<file path="config.mk">
export PLATFORM = ihp-sg13g2
export DESIGN_NAME = cpu_sequencer
export DESIGN_NICKNAME = d
export VERILOG_FILES = /design/src/rtl/cpu_pkg.sv /design/src/rtl/cpu_pc_reg.sv /design/src/rtl/cpu_sequencer.sv
export SDC_FILE = /design/constraint.sdc
export NUM_CORES = 1
export LEC_CHECK = 0
export ABC_AREA = 1
export BUFFER_PORTS_ARGS = -buffer_cell sg13g2_buf_4
export CAP_MARGIN = 5
export CORE_MARGIN = 25
export CORE_UTILIZATION = 51
export CTS_CLUSTER_SIZE = 8
export DETAILED_ROUTE_END_ITERATION = 6
export GPL_ROUTABILITY_DRIVEN = 0
export PLACE_DENSITY_LB_ADDON = 0.08
export SLEW_MARGIN = 20
export SYNTH_ARGS = -nofsm -noshare
export SYNTH_HDL_FRONTEND = slang
export SYNTH_SLANG_ARGS = --single-unit
</file>
<file path="constraint.sdc">
create_clock -name clk -period 2.19 [get_ports clk]
set_input_delay 0.219 -clock clk [delete_from_list [all_inputs] [get_ports clk]]
set_output_delay 0.219 -clock clk [all_outputs]
set_load 0.01 [all_outputs]
</file>
<file path="src/rtl/cpu_pkg.sv">
// Shared types and constants for the 8-bit CPU: sequencer states, default widths
// and opcode encodings.
package cpu_pkg;

  localparam int PC_W_DEF   = 8;
  localparam int DATA_W_DEF = 8;

  typedef enum logic [2:0] {
    ST_FETCH  = 3'd0,
    ST_DECODE = 3'd1,
    ST_EXEC   = 3'd2,
    ST_MEM    = 3'd3,
    ST_WB     = 3'd4
  } state_t;

  localparam logic [2:0] OP_ADD = 3'd0;
  localparam logic [2:0] OP_SUB = 3'd1;
  localparam logic [2:0] OP_AND = 3'd2;
  localparam logic [2:0] OP_BR  = 3'd3;
  localparam logic [2:0] OP_LD  = 3'd4;
  localparam logic [2:0] OP_ST  = 3'd5;
  localparam logic [2:0] OP_LDC = 3'd6;
  localparam logic [2:0] OP_LDH = 3'd7;

endpackage

</file>
<file path="src/rtl/cpu_pc_reg.sv">
// Program counter: load has priority over increment; increment wraps modulo 2^PC_W.
module cpu_pc_reg #(
  parameter int PC_W = 8
) (
  input  logic            clk,
  input  logic            rst_n,
  input  logic            inc,
  input  logic            load,
  input  logic [PC_W-1:0] load_val,
  output logic [PC_W-1:0] pc
);

  // NOTE: sequential state uses non-blocking assignments so every register
  // samples the pre-edge values, independent of process ordering.
  always_ff @(posedge clk or negedge rst_n) begin
    if (!rst_n)    pc <= '0;
    else if (load) pc <= load_val;
    else if (inc)  pc <= pc + PC_W'(1);
  end

endmodule

</file>
<file path="src/rtl/cpu_sequencer.sv">
// Fetch/decode/execute sequencer owning PC, IR and MDR and mastering the memory port.
// Optional build macro CPU_SEQ_SINGLE_STEP_EN adds a 'step' input for single-stepping.
module cpu_sequencer
  import cpu_pkg::*;
#(
  parameter int PC_W   = PC_W_DEF,
  parameter int DATA_W = DATA_W_DEF
) (
  input  logic              clk,
  input  logic              rst_n,
`ifdef CPU_SEQ_SINGLE_STEP_EN
  input  logic              step,
`endif
  input  logic              run,
  output logic              mem_req,
  output logic              mem_we,
  output logic [PC_W-1:0]   mem_addr,
  input  logic [DATA_W-1:0] mem_rdata,
  input  logic              mem_ack,
  input  logic [PC_W-1:0]   data_addr,
  output logic [2:0]        opcode,
  output logic [DATA_W-1:0] ir,
  input  logic              dec_branch,
  input  logic              dec_rd_ram,
  input  logic              dec_w_ram,
  input  logic              dec_w_reg,
  input  logic              br_take,
  input  logic [PC_W-1:0]   br_target,
  output logic [DATA_W-1:0] mdr,
  output logic              reg_we,
  output logic [PC_W-1:0]   pc,
  output logic              instr_done
);

  state_t state, state_n;
  logic   fetch_en, fetch_req, fetch_busy, fetch_acc;
  logic   mem_wr_q, pc_load;

`ifdef CPU_SEQ_SINGLE_STEP_EN
  logic step_q, step_pend, step_edge;

  assign step_edge = step & ~step_q;
  assign fetch_en  = run | step_pend | step_edge;

  // A step edge stays pending until a fetch is accepted; an edge landing on the
  // accept cycle of an earlier pending step is kept for the next instruction.
  always_ff @(posedge clk or negedge rst_n) begin
    if (!rst_n) begin
      step_q    <= 1'b0;
      step_pend <= 1'b0;
    end else begin
      step_q    <= step;
      step_pend <= fetch_acc ? (step_pend & step_edge) : (step_pend | step_edge);
    end
  end
`else
  assign fetch_en = run;
`endif

  // Once a fetch request is out it is held until ack, even if run drops.
  // Gating with rst_n keeps the port quiet while reset is asserted.
  assign fetch_req = rst_n & (state == ST_FETCH) & (fetch_en | fetch_busy);
  assign fetch_acc = fetch_req & mem_ack;
  assign pc_load   = (state == ST_EXEC) & dec_branch & br_take;
  assign opcode    = ir[DATA_W-1 -: 3];

  cpu_pc_reg #(.PC_W(PC_W)) u_pc (
    .clk      (clk),
    .rst_n    (rst_n),
    .inc      (fetch_acc),
    .load     (pc_load),
    .load_val (br_target),
    .pc       (pc)
  );

  always_ff @(posedge clk or negedge rst_n) begin
    if (!rst_n) state <= ST_FETCH;
    else        state <= state_n;
  end

  // NOTE: every always_comb output gets a default first so no path infers a latch.
  always_comb begin
    state_n = state;
    unique case (state)
      ST_FETCH:  if (fetch_acc) state_n = ST_DECODE;
      ST_DECODE: state_n = ST_EXEC;
      ST_EXEC: begin
        if (dec_branch)                    state_n = ST_FETCH;
        else if (dec_rd_ram || dec_w_ram)  state_n = ST_MEM;
        else if (dec_w_reg)                state_n = ST_WB;
        else                               state_n = ST_FETCH;
      end
      ST_MEM:    if (mem_ack) state_n = mem_wr_q ? ST_FETCH : ST_WB;
      ST_WB:     state_n = ST_FETCH;
      default:   state_n = ST_FETCH;
    endcase
  end

  always_comb begin
    mem_req    = 1'b0;
    mem_we     = 1'b0;
    mem_addr   = pc;
    reg_we     = 1'b0;
    instr_done = 1'b0;
    unique case (state)
      ST_FETCH: mem_req = fetch_req;
      ST_EXEC:  instr_done = dec_branch | ~(dec_rd_ram | dec_w_ram | dec_w_reg);
      ST_MEM: begin
        mem_req    = 1'b1;
        mem_we     = mem_wr_q;
        mem_addr   = data_addr;
        instr_done = mem_ack & mem_wr_q;
      end
      ST_WB: begin
        reg_we     = 1'b1;
        instr_done = 1'b1;
      end
      default: ;
    endcase
  end

  // A simultaneous read+write strobe is resolved as a read.
  always_ff @(posedge clk or negedge rst_n) begin
    if (!rst_n) begin
      ir         <= '0;
      mdr        <= '0;
      mem_wr_q   <= 1'b0;
      fetch_busy <= 1'b0;
    end else begin
      fetch_busy <= fetch_req & ~mem_ack;
      if (fetch_acc) ir <= mem_rdata;
      if (state == ST_EXEC && state_n == ST_MEM) mem_wr_q <= dec_w_ram & ~dec_rd_ram;
      if (state == ST_MEM && mem_ack && !mem_wr_q) mdr <= mem_rdata;
    end
  end

endmodule

</file>
==> results of run 1 <==
==> how the worst max path moves through the flow <==
stage / from / end / slack [ps] / cells after the start
global placement: rst_n / ir[0] / 980 / 7
detailed placement: rst_n / u_pc.pc[6] / 910 / 9
finish: state[1] / mem_addr[4] / 670 / 7
CTS: state[1] / mem_addr[4] / 670 / 7
global route: state[1] / mem_addr[5] / 580 / 7
floorplan: state[1] / mdr[6] / 1180 / 7
==> cells in the final DEF, fill, tap and decap left out, drive strengths merged <==
cell type / n
nor2: 19
dfrbpq: 29
a21oi: 10
inv: 29
buf: 92
a21o: 1
nand4: 2
nor3: 9
o21ai: 19
nand3b: 2
a22oi: 1
mux2: 4
nand3: 15
nand2: 39
==> cell families after synthesis <==
logic type | synth area share
muxes | 0.0268
buffers and inverters | 0.0798
and+or+nand+nor | 0.263
DFF | 0.525
AOI/OAI and AO/OA | 0.106
==> flip-flops by register name, summed over array words and instances (netlist names) <==
signal      count
mem_wr_q        1
mdr             8
state           3
u_pc.pc         8
fetch_busy      1
ir              8
==> metrics by stage <==
| step | power (mW) | hold slack, ps | std cells |
|---|---|---|---|
| 6_report | 2.23 | 154 | 271 |
| 5_1_grt | 2.37 | 133 | 271 |
| 4_1_cts | 2.26 | 143 | 271 |
| 3_5_place_dp | 1.97 | 286 | 259 |
| 3_3_place_gp | 1.95 | 284 | 259 |
| 2_1_floorplan | 1.46 | 275 | 183 |
==> area by class of cell <==
cell class | instances | area (um^2) | area share
Sequential cell | 29 | 1420 | 0.364
Inverter | 26 | 147 | 0.0377
Timing Repair Buffer | 83 | 1120 | 0.286
Clock buffer | 9 | 131 | 0.0335
Multi-Input combinational cell | 121 | 1070 | 0.274
Clock inverter | 3 | 16.3 | 0.00418
==> synth_stat cells <==
master / n
nand4_1: 2
nand3_1: 15
o21ai_1: 19
buf_2: 1
nand2_1: 38
a21oi_1: 10
nor3_1: 6
nor3_2: 3
inv_1: 23
a22oi_1: 1
mux2_1: 4
nor2_1: 19
inv_2: 3
buf_8: 1
nand2_2: 1
buf_1: 5
a21o_1: 1
nand3b_1: 2
dfrbpq_1: 29
==> report_power, final <==
group / switching (mW) / internal (mW)
clock network: 0.124 / 0.154
registers: 0.123 / 1.04
logic: 0.358 / 0.436
total: 0.605 / 1.63
==> metal layers <==
metal	up-vias	track usage	routed length, um
Metal3	47	0.0919	2900
Metal1	794	-	-
Metal4	0	0	232
Metal5	-	0	0
Metal2	661	0.175	3830
==> critical path: cells and delay by family, from the launching register on <==
kind / cells / cell delay, ps
AOI/OAI and AO/OA: 1 / 70
buffers and inverters: 4 / 590
DFF: 1 / 210
and+or+nand+nor: 2 / 220
==> metrics.yaml, run 1 <==
tightest_slew_ps: 241
clk_latency_ps: 210
synthesis.nets: 216
netlist-cell-type-count: 19
post-route-drc-count: 0
final-setup-viol-count: 0
relSlewSlack: 0.904
diodes: 0
finalCriticalPeriod_ps: 1520
drt_wl_total_um: 6960
hold_depth: 2
wl_per_cell_um: 25.7
drtIter0Drc: 112
die_width_um: 123
io_buffers: 71
crit_fanout: 8
antenna_found_initial: 0
outcome: "finished clean"
rsz0062_at_grt: "no"
worstSetupPathType: "reg2out"
rows: 18
arrival_ps: 1300
ys_seq_elements: 29
drv_cap: 0
crit_chain: "inv_2, nor3_2, buf_1, buf_1, nand2_1, o21ai_1, buf_4"
num_io_pins: 72
fin_util: 0.797
skew_ps: 4.71
hold_end: "fetch_busy"
die_y_um: 123
area_growth_pct: 44.2
worstPathRequired_ps: 1970
reg2reg_from: "state[2]"
place_ws_ps: 907
period_share: 0.692
placed_area_mm2: 0.00376
start_kind: "flip-flop"
ff2ff_setup_slack_ps: 930
vdd_drop_max_v: 0.00872
hold_viol_final: 0
ant_nets: 0
fin_ws_ps: 675
p_leak_nw: 97.6
core_area_mm2: 0.00490
start_util: 0.553
ys_seq_area_frac: 0.525
slowest_stage: "dfrbpq_1"
synth_area_per_cell_um2: 14.8
hold_path_startpoint: "mem_ack"
yosys_warnings: 1
max_stage_delay_ps: 210
reg2reg_depth: 8
max_freq_ghz: 0.660
dp_hpwl_um: 5930
cts_setup_buffers: 0
setup_tns_ps: 0
grt_pass1_vias: 1500
vias: 1502
clkTransAtPathRegs_ps: 40
cts-resized-gates: 0
cts_tree: "done"
path_common_cell: "buf_1"
final-max-slew-violation-count: 0
synth.area.top_cells: "dfrbpq_1 52%, nand2_1 10%, o21ai_1 6.4%"
firstDrtPassIters: 4
stdcell_area_mm2: 0.00390
cts-hold-fix-buffers: 0
drive_above_1_share: 0.321
fillers: 194
grt_pass1_wl_um: 10700
syn-instance-count: 183
critPathCaptureType: "primary output"
worstReg2RegEnd: "u_pc.pc[1]"
grt.total_usage: 0.0642
cts.sinks: 29
dieArea_mm2: 0.0151
holdCritPathClass: "in2reg"
grt-ovfl-total: 0
grt_start_max_net_pins: 9
htreeDepth: 3
viasPerCell: 5.54
numCtsBuffers: 9
syn-cell-area_mm2: 0.00271
well_tap_count: 0
cts-root-buf: "buf_4"
cts_buffer_depth: 2
netlist.area_leader.share: 0.525
drv_fanout: 0
nNetsFinal: 303
yosys.area.top_type: "dfrbpq_1"
p_per_area_mw_per_mm2: 572
Note: power is estimated with default switching activity, not from simulation.
==> run 2: changes to the inputs <==
--- a/config.mk
+++ b/config.mk
@@ -9,7 +9,7 @@
 export BUFFER_PORTS_ARGS = -buffer_cell sg13g2_buf_4
 export CAP_MARGIN = 5
 export CORE_MARGIN = 25
-export CORE_UTILIZATION = 51
+export CORE_UTILIZATION = 44
 export CTS_CLUSTER_SIZE = 8
 export DETAILED_ROUTE_END_ITERATION = 6
 export GPL_ROUTABILITY_DRIVEN = 0
==> constraint.sdc (replaced) <==
create_clock -name clk -period 1.3 [get_ports clk]
set_input_delay 0.13 -clock clk [delete_from_list [all_inputs] [get_ports clk]]
set_output_delay 0.13 -clock clk [all_outputs]
set_load 0.01 [all_outputs]
==> metrics.yaml, run 2 (synthesis gave the netlist of run 1 again) <==
whs_ps: 57.1  # -97.2 ps
ant_nets: 0  # unchanged
die_width_um: 128  # +4.5%
nNetsFinal: 307  # +1.3%
final_cell_mix: "80 x buf_4, 38 x nand2_1, 27 x dfrbpq_1, 26 x inv_1"
vdd_drop_max_v: 0.00512  # -41%
well_tap_count: 0  # unchanged
final-max-slew-violation-count: 0  # unchanged
crit_chain: "inv_2, nor3_2, buf_8, buf_2, nand2_1, o21ai_1, buf_4"
grt-ovfl-total: 0  # unchanged
drt_wl_total_um: 6510  # -6.5%
seqPwrFrac: 0.519  # about the same
die_y_um: 128  # +4.5%
antenna_found_initial: 0  # unchanged
diodes: 0  # unchanged
start_kind: "flip-flop"
rows: 20  # +2
firstDrtPassIters: 4  # unchanged
clk_latency_ps: 210  # about the same
max_freq_ghz: 0.849
place_inst: 260  # +0.39%
final_cells: 275  # +1.5%
cts_tree: "done"
grt.total_usage: 0.0572  # -0.00701
worstPathRequired_ps: 1170  # -800 ps
area_growth_pct: 46.7
tightest_slew_ps: 333  # +91.7 ps
final-setup-viol-count: 0  # unchanged
wl_per_cell_um: 23.7  # -7.9%
finalCriticalPeriod_ps: 1180
p_switching_mw: 0.987  # +63%
slowest_stage: "dfrbpq_2"
dp_hpwl_um: 5440  # -8.4%
relSlewSlack: 0.867  # -0.0366
viasPerCell: 5.32  # -4.1%
start_util: 0.460  # -0.0921
cts-root-buf: "buf_4"
p_per_area_mw_per_mm2: 944  # +65%
cts.sinks: 29  # unchanged
cts_buffer_depth: 2  # unchanged
num_io_pins: 72  # unchanged
crit_fanout: 8  # unchanged
drv_cap: 0  # unchanged
dieArea_mm2: 0.0165  # +9.3%
rsz0062_at_grt: "no"
grt_pass1_vias: 1544  # +2.9%
drv_fanout: 0  # unchanged
worstSetupPathType: "reg2out"
swShare: 0.263  # -0.00791
drtIter0Drc: 68  # -39%
hold_viol_final: 0  # unchanged
cts-hold-fix-buffers: 0  # unchanged
pwr-share-clk: 0.127  # +0.002
numCtsBuffers: 9  # unchanged
period_share: 0.906
critPathCaptureType: "primary output"
vias: 1462  # -2.7%
grt_start_max_net_pins: 9  # unchanged
core_area_mm2: 0.00588  # +20%
htreeDepth: 3  # unchanged
mostFrequentLayoutCell: "buf_4"
skew_ps: 3.27  # -1.44 ps
io_buffers: 71  # unchanged
p_leak_nw: 146  # +50%
arrival_ps: 1050  # -250 ps
outcome: "finished clean"
post-route-drc-count: 0  # unchanged
clkTransAtPathRegs_ps: 40  # about the same
p_comb_frac: 0.353  # -0.002
grt_pass1_wl_um: 9940  # -6.8%
drive_above_1_share: 0.338  # +0.0171
setup_tns_ps: 0  # unchanged
internal_power_mw: 2.76  # +70%
reg_top3: "ir: 8 flops, mdr: 8 flops, u_pc.pc: 8 flops"
holdCritPathClass: "in2reg"
max_stage_delay_ps: 200  # about the same
run 2: cell types whose count changed in the layout (fill, tap and decap cells not counted), sizes merged:
cell | before | now
buf | 92 | 96
run 2: cell type report:
class / instances / area (um^2)
Clock buffer: 9 / 131
Clock inverter: 3 / 16.3
Fill cell: 321 / 1910
Inverter: 26 / 147
Multi-Input combinational cell: 121 / 1070
Sequential cell: 29 / 1420
Timing Repair Buffer: 87 / 1180
run 2: routing by layer:
layer | share of wire | wire, um | GRT usage
Metal2 | 0.52 | 3370 | 0.142
Metal3 | 0.47 | 3050 | 0.0919
Metal4 | 0.013 | 83 | 0
Metal5 | 0 | 0 | 0
run 2: power groups by stage:
stage	clock network [mW]	registers [mW]	logic, mW
after floorplan	0	1.98	0.482
after global placement	0	1.96	1.33
after detailed placement	0	1.96	1.34
final	0.477	1.95	1.32
after global routing	0.533	1.99	1.47
after CTS	0.492	1.95	1.35
run 2: timing repair:
item                       4_1_cts  5_1_grt
resized for setup                2        4
setup endpoints to repair        4        4
setup buffers                    0        3
pin swaps                        0        1
run 2: worst paths after layout:
path / start / to / slack, ps / cells after the start
min: mem_ack / fetch_busy / 60 / 2
min in group asynchronous: rst_n / mdr[5] / 100 / 1
max: state[0] / mem_addr[6] / 120 / 7
max reg2reg: state[0] / mdr[2] / 190 / 7
min reg2reg: ir[1] / ir[1] / 300 / 2
max in group asynchronous: rst_n / state[0] / 710 / 3
run 2: stage by stage:
stage / setup slack (ps) / power [mW] / utilization / instance area [um^2]
final: 122 / 3.75 / 0.676 / 3970
after global routing: 3.22 / 4.00 / 0.676 / 3970
after CTS: 38.1 / 3.79 / 0.669 / 3930
after detailed placement: 155 / 3.30 / 0.643 / 3780
after global placement: 208 / 3.29 / 0.643 / 3780
after floorplan: 289 / 2.46 / - / 2710
run 2: critical path, delay by kind of cell (launching register included):
kind	cells	cell delay (ps)
AOI/OAI and AO/OA	1	50
buffers and inverters	4	390
DFF	1	200
and+or+nand+nor	2	190
==> run 3: changes to the inputs <==
--- a/config.mk
+++ b/config.mk
@@ -13,6 +13,7 @@
 export CTS_CLUSTER_SIZE = 8
 export DETAILED_ROUTE_END_ITERATION = 6
 export GPL_ROUTABILITY_DRIVEN = 0
+export GPL_TIMING_DRIVEN = 0
 export PLACE_DENSITY_LB_ADDON = 0.08
 export SLEW_MARGIN = 20
 export SYNTH_ARGS = -nofsm -noshare
==> metrics.yaml, run 3 (synthesis gave the netlist of run 1 again) <==
crit_fanout: 4  # -4
place_inst: 263  # +1.2%
grt_pass1_vias: 1501  # -2.8%
area_growth_pct: 48.9
grt.total_usage: 0.0575  # +0.000314
max_freq_ghz: 0.837  # -1.3%
worstPathRequired_ps: 1170  # about the same
grt-ovfl-total: 0  # unchanged
p_per_area_mw_per_mm2: 938  # -0.54%
die_width_um: 128  # unchanged
dp_hpwl_um: 5620  # +3.4%
well_tap_count: 0  # unchanged
drv_cap: 0  # unchanged
start_util: 0.460  # unchanged
finalCriticalPeriod_ps: 1190  # +15.9 ps
ant_nets: 0  # unchanged
dr_wl_metal3_um: 3120  # +2.3%
hold_path_startpoint: "mem_ack"
fillers: 311  # -3.1%
mostFrequentLayoutCell: "buf_4"
cts_buffer_depth: 2  # unchanged
post-route-drc-count: 0  # unchanged
numCtsBuffers: 9  # unchanged
reg_top3: "ir: 8 flops, mdr: 8 flops, u_pc.pc: 8 flops"
stdcell_area_mm2: 0.00403  # +1.5%
arrival_ps: 1060  # about the same
skew_ps: 2.68  # -0.587 ps
die_y_um: 128  # unchanged
io_buffers: 71  # unchanged
ff2ff_setup_slack_ps: 130  # -60 ps
period_share: 0.919  # +0.0122
cts.sinks: 29  # unchanged
firstDrtPassIters: 4  # unchanged
hold_viol_final: 0  # unchanged
relSlewSlack: 0.901  # +0.0332
tightest_slew_ps: 249  # -83.2 ps
hold_depth: 2  # unchanged
worstSetupPathType: "reg2out"
worstReg2RegEnd: "ir[1]"
wl_per_cell_um: 24.2  # +2.1%
grt_start_max_net_pins: 9  # unchanged
hold_end: "fetch_busy"
core_area_mm2: 0.00588  # unchanged
setup_tns_ps: 0  # unchanged
drive_above_1_share: 0.349  # +0.0106
start_kind: "flip-flop"
rows: 20  # unchanged
reg2reg_from: "state[1]"
clk_latency_ps: 220  # about the same
final_cells: 281  # +2.2%
nNetsFinal: 313  # +2.0%
grt_pass1_wl_um: 9890  # -0.44%
drt_wl_total_um: 6790  # +4.4%
htreeDepth: 3  # unchanged
critPathCaptureType: "primary output"
antenna_found_initial: 0  # unchanged
dr_wl_metal4_um: 103  # +24%
cts_tree: "done"
reg2reg_depth: 7  # unchanged
fin_ws_ps: 106  # -15.9 ps
cts-root-buf: "buf_4"
drv_fanout: 0  # unchanged
diodes: 0  # unchanged
drtIter0Drc: 79  # +16%
vias: 1481  # +1.3%
rsz0062_at_grt: "no"
place_ws_ps: -296  # -452 ps
holdCritPathClass: "in2reg"
final-setup-viol-count: 0  # unchanged
outcome: "finished clean"
wl_metal2_um: 3570  # +5.7%
dieArea_mm2: 0.0165  # unchanged
fin_util: 0.685  # +0.00988
viasPerCell: 5.27  # -0.86%
final_cell_mix: "80 x buf_4, 38 x nand2_1, 27 x dfrbpq_1, 26 x inv_1"
p_leak_nw: 145  # -0.92%
placed_area_mm2: 0.00380  # +0.58%
num_io_pins: 72  # unchanged
final-max-slew-violation-count: 0  # unchanged
vdd_drop_max_v: 0.0125  # +140%
clkTransAtPathRegs_ps: 40  # about the same
## run 3: cell types whose count changed in the layout (fill, tap and decap cells not counted)
cell,delta
buf_1,+2
buf_2,+4
nor3_1,-1
nor3_2,+1
## run 3: how the worst max path moves through the flow
stage	end	slack, ps	cells past startpoint	start
final	mem_addr[5]	110	7	state[1]
after detailed placement	ir[6]	-300	10	rst_n
after floorplan	mdr[6]	290	7	state[1]
after global routing	ir[2]	5	7	state[1]
after CTS	mem_addr[6]	2	7	state[0]
after global placement	u_pc.pc[6]	-100	9	rst_n
## run 3: final cells by class
class / count / area, um^2 / area share
Sequential cell: 29 / 1420 / 0.353
Timing Repair Buffer: 86 / 1160 / 0.289
Multi-Input combinational cell: 121 / 1080 / 0.267
Inverter: 26 / 147 / 0.0365
Clock buffer: 9 / 131 / 0.0324
Buffer: 7 / 70.8 / 0.0176
Clock inverter: 3 / 16.3 / 0.00405
## run 3: power by group
group / total [mW] / switching (mW) / internal, mW
logic: 1.37 / 0.596 / 0.773
registers: 1.94 / 0.191 / 1.75
clock network: 0.469 / 0.210 / 0.259
## run 3: per-layer routing
metal | part of all wire | global-route usage
Metal2 | 0.53 | 0.142
Metal3 | 0.46 | 0.0930
Metal4 | 0.015 | 0
Metal5 | 0 | 0
## run 3: critical path, cell delays in order (launching register included)
cell and delay, ps:
dfrbpq_2 210, inv_2 40, nor3_2 160, buf_2 130
buf_1 90, nand2_1 50, o21ai_1 50, buf_4 120
## run 3: what timing repair did
item / 4_1_cts / 5_1_grt
hold buffers: 0 / 0
pin swaps: 2 / 2
setup buffers: 3 / 4
gates resized for setup: 3 / 8
setup endpoints to repair: 16 / 21
## run 3: through the flow
stage	hold WS [ps]	total power, mW
floorplan	186	2.46
global placement	272	3.29
detailed placement	273	3.32
CTS	39.4	3.81
global route	24.4	4.02
finish	46.8	3.78
